<file path="src/rtl/rvc_asap_pkg.sv">
// Shared types and constants for the rvc_asap core: instruction-memory arbiter
// state/owner encodings, I_MEM bounds and the loader address check.
package rvc_asap_pkg;

    localparam logic [31:0] I_MEM_MSB       = 32'h0000_0FFF;
    localparam int          I_ARB_MAX_BURST = 8;

    typedef enum logic [1:0] {
        ST_RUN     = 2'd0,
        ST_LD_SLOT = 2'd1,
        ST_HALT    = 2'd2
    } t_i_arb_state;

    typedef enum logic [1:0] {
        OWN_NONE  = 2'd0,
        OWN_FETCH = 2'd1,
        OWN_LD    = 2'd2
    } t_i_owner;

    // A loader word access must be aligned and its last byte must lie inside I_MEM.
    function automatic logic i_arb_addr_bad(input logic [31:0] addr, input logic [31:0] msb);
        return (addr[1:0] != 2'b00) || (addr > (msb - 32'd3));
    endfunction

endpackage

</file>
<file path="src/rtl/rvc_asap_5pl_i_mem_arb.sv">
// Instruction-memory port arbiter: fetch has priority, the loader gets a forced
// slot after a fetch burst, and halt mode hands the whole port to the loader.
module rvc_asap_5pl_i_mem_arb
    import rvc_asap_pkg::*;
#(
    parameter int          MAX_FETCH_BURST = I_ARB_MAX_BURST,
    parameter logic [31:0] MEM_MSB         = I_MEM_MSB
) (
    input  logic        clock,
    input  logic        rst_n,
    input  logic        fetch_req,
    input  logic [31:0] fetch_addr,
    output logic        fetch_gnt,
    output logic        fetch_rsp_valid,
    output logic [31:0] fetch_rsp_data,
    input  logic        ld_req,
    input  logic        ld_we,
    input  logic [31:0] ld_addr,
    input  logic [31:0] ld_wdata,
    input  logic [3:0]  ld_be,
    output logic        ld_gnt,
    output logic        ld_rsp_valid,
    output logic [31:0] ld_rsp_data,
    output logic        ld_err,
    input  logic        halt_req,
    output logic        halt_ack,
    output logic [31:0] mem_addr,
    output logic        mem_we,
    output logic [31:0] mem_wdata,
    output logic [3:0]  mem_be,
    input  logic [31:0] mem_q
);

    localparam logic [7:0] BURST_MAX = 8'(MAX_FETCH_BURST);

    t_i_arb_state state_r;
    t_i_arb_state state_nxt_s;
    t_i_owner     owner_r;
    t_i_owner     owner_nxt_s;
    logic [7:0]   burst_cnt_r;
    logic [7:0]   burst_cnt_nxt_s;
    logic         ld_err_r;
    logic         halt_ack_r;
    logic         fetch_gnt_s;
    logic         ld_gnt_s;
    logic         forced_s;
    logic         ld_bad_s;
    logic         ld_fwd_s;

    // Grant decision and next state.
    always_comb begin
        fetch_gnt_s = 1'b0;
        ld_gnt_s    = 1'b0;
        state_nxt_s = state_r;
        forced_s    = (burst_cnt_r == BURST_MAX) && ld_req;
        case (state_r)
            ST_RUN: begin
                if (forced_s || !fetch_req) begin
                    ld_gnt_s = ld_req;
                end else begin
                    fetch_gnt_s = 1'b1;
                end
                // The grant that brings the burst to its limit schedules the loader slot.
                if (halt_req) begin
                    state_nxt_s = ST_HALT;
                end else if (fetch_gnt_s && ld_req && (burst_cnt_r == (BURST_MAX - 8'd1))) begin
                    state_nxt_s = ST_LD_SLOT;
                end else begin
                    state_nxt_s = ST_RUN;
                end
            end
            ST_LD_SLOT: begin
                ld_gnt_s    = ld_req;
                state_nxt_s = halt_req ? ST_HALT : ST_RUN;
            end
            ST_HALT: begin
                ld_gnt_s    = ld_req;
                state_nxt_s = halt_req ? ST_HALT : ST_RUN;
            end
            default: begin
                state_nxt_s = ST_RUN;
            end
        endcase
    end

    // Fetch burst counter: only counts while the loader is waiting.
    always_comb begin
        burst_cnt_nxt_s = burst_cnt_r;
        if (ld_gnt_s || !ld_req) begin
            burst_cnt_nxt_s = 8'd0;
        end else if (fetch_gnt_s && (burst_cnt_r != BURST_MAX)) begin
            burst_cnt_nxt_s = burst_cnt_r + 8'd1;
        end else begin
            burst_cnt_nxt_s = burst_cnt_r;
        end
    end

    // Memory port mux and read-owner tagging; rejected loader accesses never reach I_MEM.
    always_comb begin
        ld_bad_s    = i_arb_addr_bad(ld_addr, MEM_MSB);
        ld_fwd_s    = ld_gnt_s && !ld_bad_s;
        mem_addr    = fetch_addr;
        mem_we      = 1'b0;
        mem_wdata   = 32'h0000_0000;
        mem_be      = 4'h0;
        owner_nxt_s = OWN_NONE;
        if (ld_fwd_s) begin
            mem_addr    = ld_addr;
            mem_we      = ld_we;
            mem_wdata   = ld_wdata;
            mem_be      = ld_we ? ld_be : 4'hF;
            owner_nxt_s = ld_we ? OWN_NONE : OWN_LD;
        end else if (fetch_gnt_s) begin
            mem_be      = 4'hF;
            owner_nxt_s = OWN_FETCH;
        end else begin
            mem_be      = 4'h0;
            owner_nxt_s = OWN_NONE;
        end
    end

    // Arbiter state; clearing owner on reset drops any read in flight.
    always_ff @(posedge clock or negedge rst_n) begin
        if (!rst_n) begin
            state_r     <= ST_RUN;
            owner_r     <= OWN_NONE;
            burst_cnt_r <= 8'd0;
            ld_err_r    <= 1'b0;
            halt_ack_r  <= 1'b0;
        end else begin
            state_r     <= state_nxt_s;
            owner_r     <= owner_nxt_s;
            burst_cnt_r <= burst_cnt_nxt_s;
            ld_err_r    <= ld_gnt_s && ld_bad_s;
            halt_ack_r  <= (state_r == ST_HALT) && halt_req;
        end
    end

    assign fetch_gnt       = fetch_gnt_s;
    assign ld_gnt          = ld_gnt_s;
    assign fetch_rsp_valid = (owner_r == OWN_FETCH);
    assign ld_rsp_valid    = (owner_r == OWN_LD);
    assign fetch_rsp_data  = mem_q;
    assign ld_rsp_data     = mem_q;
    assign ld_err          = ld_err_r;
    assign halt_ack        = halt_ack_r;

endmodule

</file>
<file path="config.mk">
export PLATFORM = ihp-sg13g2
export DESIGN_NAME = rvc_asap_5pl_i_mem_arb
export DESIGN_NICKNAME = d
export VERILOG_FILES = /design/src/rtl/rvc_asap_pkg.sv /design/src/rtl/rvc_asap_5pl_i_mem_arb.sv
export SDC_FILE = /design/constraint.sdc
export NUM_CORES = 1
export LEC_CHECK = 0
export ABC_CLOCK_PERIOD_IN_PS = 2700
export BUFFER_PORTS_ARGS = -buffer_cell sg13g2_buf_4
export CORE_ASPECT_RATIO = 1.75
export CORE_MARGIN = 20
export CORE_UTILIZATION = 33
export DETAILED_ROUTE_END_ITERATION = 10
export MAX_ROUTING_LAYER = Metal4
export PLACE_DENSITY = 0.88
export SYNTH_ARGS = -nofsm -noshare
export SYNTH_HDL_FRONTEND = slang
export SYNTH_SLANG_ARGS = --single-unit
export TNS_END_PERCENT = 50
</file>
<file path="constraint.sdc">
create_clock -name clock -period 2.7 [get_ports clock]
set_input_delay 0 -clock clock [delete_from_list [all_inputs] [get_ports clock]]
set_output_delay 0 -clock clock [all_outputs]
set_load 0.02 [all_outputs]
</file>
==> metrics.txt, run 1 <==
status complete, no violations; Post-Syn Nets approximately 360; largest fanout on the critical path 8; grt ovf 0; Synth area leaders dfrbpq_1 26%, buf_1 18%, and2_1 12%, nor2b_1 11%, mux2_1 7.0%; # resized after CTS 0; Area Growth Syn to Fin 84.6%; min Tclk post-route a little over 2000 ps; worst r2r src burst_cnt_r[4]$_DFFE_PN0P_; relative slew slack 86.4%; FF-to-FF End owner_r[1]$_DFF_PN0_; synth unique cells 25; YS warnings 1; mapped cell area between 2000 and 3000 sq um; cell count of the worst reg-to-reg path 6; Max-Cap Viols 0; endpoint class of the critical path output pin; Total Wirelength 11.6 mm; Max clock buf depth 2; Placed Cells ~340; Max H-tree Level 1; Nets a little under 500; hold path depth 0; Hold Path Class in2out; share of layout cells above drive strength 1 a little over half; row cnt 30; post-synth top area share about a quarter; Peak supply drop approximately 3.1 mV; final period utilization around three quarters; RSZ-0062 raised after global routing no; die height between 150 and 200 microns; Setup Total Neg Slack 0 ps; Max Slew Vio Count 0; Overall Global Routing Usage roughly 13%; CTS root buffer buf_4; WHS Endpoint fetch_rsp_data[17]; Detailed Place HPWL 10.7 mm; antenna cell count 0; Avg Inst Size Synth 11.9 sq um; reg2reg setup slack ~1200 ps; Gate Count Post-Synth between 200 and 250; fmax 488 MHz; TritonCTS clock tree built; DR WL/cell roughly 34 microns; vias in the first global route around 1,700; synthesized flop and latch total 14; first-pass GRT wire length approximately 15 mm; final hold vios 0; non-filler cells, final 342; post-route clock skew 0.654 ps; Core Area 7570 sq um; # hold bufs at CTS 2; pins over their fanout limit 0; startpoint types flip-flop; crit path DAT just over 2000 ps; later-pin clock latency in the skew report roughly 170 ps; register area share after synthesis between 20% and 30%; TAP cells 0; chip width roughly 110 microns; port bufs 180; antenna violations before repair 0; leak pwr roughly 220 nW; largest net degree at the start of global routing 9; Metal3 usage 14.2%; GRT busiest layer Metal2; die area about 17,000 sq um; via count ~1,700; Initial Utilization about a third; Metal2 Resource Use GR a little under a quarter; Pwr Density 111 nW/um^2; TritonRoute pass-1 iters 4; Worst-Margin Slew around 340 ps; drt drc 0; Post-CTS Setup Repair Bufs 0; Initial DRC Count 75; I/O pin count approximately 280; area leader, netlist dfrbpq_1; final setup fails 0; Metal4 Use GR less than 1%; Reg clk slew, reported paths 50 ps; hold wc startpoint mem_q[17]; clock buffer count from CTS 3; Critical Path RT ~2700 ps; Via-to-Cell Ratio ~5.1; GPL Wtd Cong a little over 0.7; antenna viol nets, final 0; CTS sink count 14; crit path kind reg2out
==> per-stage QoR <==
step / hold slack (ps) / utilization, % / setup slack [ps] / area, sq um / total power [mW]
global placement: 0.108 / 62.5 / 892 / 4730 / 0.453
CTS: 0.108 / 63.5 / 633 / 4800 / 0.536
detailed placement: 0.108 / 62.5 / 830 / 4730 / 0.456
finish: 0.0229 / 63.5 / 650 / 4800 / 0.534
global route: 0.362 / 63.5 / 463 / 4800 / 0.552
floorplan: 52.8 / - / 1300 / 2600 / 0.377
==> where the power goes <==
part	internal, mW	switching [mW]
registers	0.283	0.00172
logic	0.114	0.0552
clock network	0.0410	0.0393
==> Yosys cell counts <==
| cell | instances |
|---|---|
| mux2_1 | 10 |
| or4_1 | 2 |
| a21o_1 | 1 |
| nand3_1 | 3 |
| nor2b_1 | 31 |
| buf_8 | 1 |
| nand2_1 | 7 |
| buf_2 | 4 |
| nor4_2 | 1 |
| xor2_1 | 4 |
| xnor2_1 | 2 |
| buf_1 | 66 |
| buf_4 | 2 |
| nor3_1 | 1 |
| nand3b_1 | 4 |
| nand4_1 | 3 |
| nor4_1 | 6 |
| and2_1 | 35 |
| and3_1 | 2 |
| a21oi_1 | 1 |
| inv_1 | 1 |
| dfrbpq_1 | 14 |
| o21ai_1 | 6 |
| nor2_1 | 11 |
| inv_2 | 1 |
==> state kept, by name, indices dropped and copies added (netlist names) <==
| register | cells |
|---|---|
| halt_ack | 1 |
| owner_r | 2 |
| state_r | 2 |
| burst_cnt_r | 8 |
| ld_err | 1 |
==> worst max path at each step <==
stage / start / endpoint / depth (start not counted) / slack, ps
after floorplan: burst_cnt_r[5]$_DFFE_PN0P_ / mem_addr[10] / 8 / 1300
after global placement: burst_cnt_r[5]$_DFFE_PN0P_ / mem_addr[3] / 9 / 890
final: burst_cnt_r[4]$_DFFE_PN0P_ / mem_addr[16] / 10 / 650
after global routing: burst_cnt_r[4]$_DFFE_PN0P_ / mem_addr[12] / 10 / 460
after detailed placement: burst_cnt_r[4]$_DFFE_PN0P_ / mem_addr[5] / 9 / 830
after CTS: burst_cnt_r[4]$_DFFE_PN0P_ / mem_addr[5] / 9 / 630
==> cell usage in the layout (no fill, tap or decap), types with 2 or more instances in the layout <==
cell,n
nand2_1,7
nand3_1,3
and3_1,2
nor4_1,6
mux2_1,10
buf_1,11
dlygate4sd3_1,2
xnor2_1,2
or4_1,2
dfrbpq_1,14
nor2b_1,31
o21ai_1,6
nand4_1,3
and2_1,35
nand3b_1,4
buf_4,183
xor2_1,4
nor2_1,11
==> area by class of cell <==
type | count | area (sq um)
repair buffers | 193 | 2730
flip-flops and latches | 14 | 686
inverters | 2 | 12.7
multi-input cells | 130 | 1340
clock buffers | 3 | 43.5
fillers | 418 | 2760
==> cell families (layout without fill, tap and decap cells) <==
| kind of cell | Yosys count | count (layout) | synth area share, % |
|---|---|---|---|
| AOI/OAI and AO/OA | 8 | 8 | 2.93 |
| xor gates and xnor gates | 6 | 6 | 3.35 |
| DFF | 14 | 14 | 26.4 |
| and+or+nand+nor | 106 | 106 | 38.1 |
| buffers and inverters | 75 | 198 | 22.3 |
| muxes | 10 | 10 | 6.97 |
==> per-layer routing <==
metal	wire length, microns	vias up	part of all wire, %
Metal3	5500	38	47
Metal5	0	-	0
Metal1	-	898	-
Metal2	5900	802	51
Metal4	185	0	1.6
==> critical path, stage by stage, from the launching register on <==
cell	delay [ps]
dfrbpq_1	220
or4_1	220
or4_1	190
nand3_1	150
inv_2	90
nor4_2	310
buf_1	210
buf_1	150
buf_1	180
nor2b_1	70
buf_4	90
Power figures use the tool's default switching activity.
==> run 2, diff against run 1 <==
--- a/config.mk
+++ b/config.mk
@@ -5,14 +5,15 @@
 export SDC_FILE = /design/constraint.sdc
 export NUM_CORES = 1
 export LEC_CHECK = 0
-export ABC_CLOCK_PERIOD_IN_PS = 2700
+export ABC_AREA = 1
+export ABC_CLOCK_PERIOD_IN_PS = 1800
 export BUFFER_PORTS_ARGS = -buffer_cell sg13g2_buf_4
 export CORE_ASPECT_RATIO = 1.75
 export CORE_MARGIN = 20
-export CORE_UTILIZATION = 33
+export CORE_UTILIZATION = 30
 export DETAILED_ROUTE_END_ITERATION = 10
 export MAX_ROUTING_LAYER = Metal4
-export PLACE_DENSITY = 0.88
+export PLACE_DENSITY = 0.78
 export SYNTH_ARGS = -nofsm -noshare
 export SYNTH_HDL_FRONTEND = slang
 export SYNTH_SLANG_ARGS = --single-unit
==> constraint.sdc (replaced) <==
create_clock -name clock -period 1.8 [get_ports clock]
set_input_delay 0 -clock clock [delete_from_list [all_inputs] [get_ports clock]]
set_output_delay 0 -clock clock [all_outputs]
set_load 0.02 [all_outputs]
==> run 2 against run 1 <==
  * Worst hold slack about the same
  * Highest routed layer unchanged
  * Final cell count increased by 16%
  * Critical path depth decreased by 1
  * Synthesized cell count increased by 23%
  * Wire length increased by 4.4%
  * Worst setup slack got worse by 320 ps
  * First-iteration DRC count increased by 87%
  * Register-to-register slack got worse by 570 ps
  * Sequential share of layout area decreased by 1.0 points
  * Sequential power increased by 56%
  * Die area increased by 20%
  * Final area increased by 7.8%
==> metrics.txt, run 2 <==
vias in the first global route 2,071 (+20%); worst r2r src burst_cnt_r[3]$_DFFE_PN0P_; startpoint types flip-flop; switching share of power 19.5% (+1.5 points); crit path DAT 1480 ps (-570 ps); Metal3 usage 11.0% (-3.2 points); Detailed Place HPWL 11.2 mm (+4.5%); Reg clk slew, reported paths 40 ps (about the same); Switching Power 0.171 mW (+78%); most common cell in the netlist buf_1; largest net degree at the start of global routing 9 (unchanged); antenna viol nets, final 0 (unchanged); Overall Global Routing Usage 11.1% (-1.5 points); YS warnings 1 (unchanged); die area 20,200 sq um (+20%); Top FF cell, synth dfrbpq_1; antenna violations before repair 0 (unchanged); Max-Cap Viols 0 (unchanged); die height 174 microns (+10%); # fillers 591 (+41%); Critical Path RT 1800 ps (-900 ps); Setup Total Neg Slack 0 ps (unchanged); CTS root buffer buf_4; Area Growth Syn to Fin 68.9%; synth unique cells 22 (-12%); Worst-Margin Slew 272 ps (-68.8 ps); number of flip-flops in the largest register 8 (unchanged); mapped cell area 3070 sq um (+18%); P_int 0.704 mW (+61%); Post-Syn Nets 408 (+14%); row cnt 34 (+13%); drt drc 0 (unchanged); Total Wirelength 12.1 mm (+4.4%); status complete, no violations; share of layout cells above drive strength 1 60.9% (+6.8 points); DR WL/cell 30.5 microns (-9.8%); Max H-tree Level 1 (unchanged); largest fanout on the critical path 8 (unchanged); Gate Count Post-Synth 270 (+23%); Metal2 Resource Use GR 21.9% (-1.0 points); Via-to-Cell Ratio 4.97 (-2.2%); most common cell after layout, fill and taps aside buf_4; Comb pwr share 35.4% (+3.7 points); Core Area 9750 sq um (+29%); post-synth top area share 22.4% (-4.0 points); register area share after synthesis 22.4% (-4.0 points); GRT busiest layer Metal2; GPL Wtd Cong 0.762 (+5.6%); Metal4 WL 250 microns (+35%); grt ovf 0 (unchanged); CP Buf/Inv Count 3 (-2); Initial Utilization 31.5% (-2.9 points); Flop pwr share 50.8% (-2.4 points); final setup fails 0 (unchanged); first-pass GRT wire length 17.1 mm (+12%); commonest cells after routing, fill and taps aside 183 x buf_4, 32 x nor2b_2, 30 x nand2_1; Synth area leaders dfrbpq_1 22%, buf_1 15%, nor2b_2 13%, nor2b_1 8.3%, nand2_1 7.1%; relative slew slack 89.2% (+2.7 points); hold wc startpoint mem_q[31]; pins over their fanout limit 0 (unchanged); Initial DRC Count 140 (+87%); Hold Path Class in2out; commonest cells in the netlist 64 x buf_1, 32 x nor2b_2, 30 x nand2_1; delay-heaviest family, CP buffers and inverters; later-pin clock latency in the skew report 170 ps (about the same); part of the power in the clock network 13.9% (-1.2 points); port bufs 180 (unchanged); via count 1,969 (+13%); area of the multi-input gates 1630 sq um (+22%); area leader, netlist dfrbpq_1; crit path from burst_cnt_r[3]$_DFFE_PN0P_; power consumption 0.876 mW (+64%); # resized after CTS 0 (unchanged); Pwr Density 169 nW/um^2 (+52%); cells along the critical path nand2_1, nor3_2, nand2_2, a21oi_2, nand2_2, buf_1, buf_1, nor2b_2, buf_4; Largest regs burst_cnt_r: 8 flops, owner_r: 2 flops, state_r: 2 flops; CTS sink count 14 (unchanged); crit path kind reg2out; final period utilization between 80% and 90%; Sequential Area 686 sq um (unchanged); TAP cells 0 (unchanged); Avg Inst Size Synth 11.4 sq um (-4.4%); post-route clock skew 3.91 ps (+3.26 ps); Max stage delay cell, worst path dfrbpq_1; TritonRoute pass-1 iters 4 (unchanged); Nets 536 (+11%); fmax 678 MHz; Max clock buf depth 2 (unchanged); Metal4 Use GR 0.606% (+0.17 points); clock buffer count from CTS 3 (unchanged); Metal3 wire length 4.78 mm (-13%); leak pwr 334 nW (+52%); sum of routed wire segments on Metal2 7.06 mm (+20%); # hold bufs at CTS 1 (-1); antenna cell count 0 (unchanged); Max Slew Vio Count 0 (unchanged); I/O pin count 277 (unchanged); final hold vios 0 (unchanged); min Tclk post-route approximately 1500 ps; RSZ-0062 raised after global routing no; Peak supply drop 2.47 mV (-20%); TritonCTS clock tree built; synthesized flop and latch total 14 (unchanged); chip width 116 microns (+8.7%); Post-CTS Setup Repair Bufs 0 (unchanged); Top reg by flops burst_cnt_r; Critical Path Max Stage Delay 220 ps (-90 ps); endpoint class of the critical path output pin
## run 2: cell count changes in the layout (fill, tap and decap cells not counted), moves of 11 or more
| cell | before | now |
|---|---|---|
| nor2b_2 | 0 | 32 |
| nand3_1 | 3 | 15 |
| inv_1 | 1 | 12 |
| and2_1 | 35 | 0 |
| nand2_2 | 0 | 17 |
| nand2_1 | 7 | 30 |
## run 2: final timing paths
check	to	slack, ps	depth (start not counted)
max	mem_wdata[9]	320	9
min	ld_rsp_data[31]	0.02	0
max reg2reg	owner_r[1]$_DFF_PN0_	670	7
min reg2reg	halt_ack$_DFF_PN0_	300	1
max in group asynchronous	burst_cnt_r[2]$_DFFE_PN0P_	1480	2
min in group asynchronous	burst_cnt_r[7]$_DFFE_PN0P_	30	1
## run 2: per-stage QoR
step / setup WS [ps] / hold slack [ps] / std cells / utilization, % / cell area [sq um]
global route: 158 / 0.199 / 396 / 53.1 / 5180
floorplan: 833 / 53.6 / 270 / - / 3070
global placement: 529 / 0.108 / 392 / 52.5 / 5120
CTS: 304 / 0.108 / 396 / 53.1 / 5180
finish: 325 / 0.0194 / 396 / 53.1 / 5180
detailed placement: 483 / 0.108 / 392 / 52.5 / 5120
## run 2: area by class of cell
cell class | instances | share of cell area (%)
Timing Repair Buffer | 196 | 52.9
Multi-Input combinational cell | 169 | 31.5
Sequential cell | 14 | 13.2
Inverter | 14 | 1.54
Clock buffer | 3 | 0.841
## run 2: worst register-to-register path, stage by stage, from the launching register on
cell and delay [ps]:
dfrbpq_1 220, nand2_1 80, nor3_2 120, nand2_2 100, a21oi_2 100, nand2_2 110, buf_1 220, nor2_2 70
## run 2: power by group through the flow
stage          clock network (mW)  registers [mW]  logic, mW
2_1_floorplan                   0           0.451      0.182
3_3_place_gp                    0           0.450      0.302
3_5_place_dp                    0           0.451      0.309
4_1_cts                     0.127           0.444      0.313
5_1_grt                     0.136           0.445      0.330
6_report                    0.121           0.444      0.310
## run 2: metal layers
metal	share of wire (%)	vias to the layer above
Metal5	0	-
Metal4	2.1	0
Metal3	40	48
Metal2	58	890
Metal1	-	1031
## run 2: logic make-up (layout without fill, tap and decap cells)
group	after synthesis	after routing	share of synthesized area, %
AOI/OAI and AO/OA	5	5	1.66
buffers and inverters	87	213	24.4
and+or+nand+nor	164	164	51.5
DFF	14	14	22.4
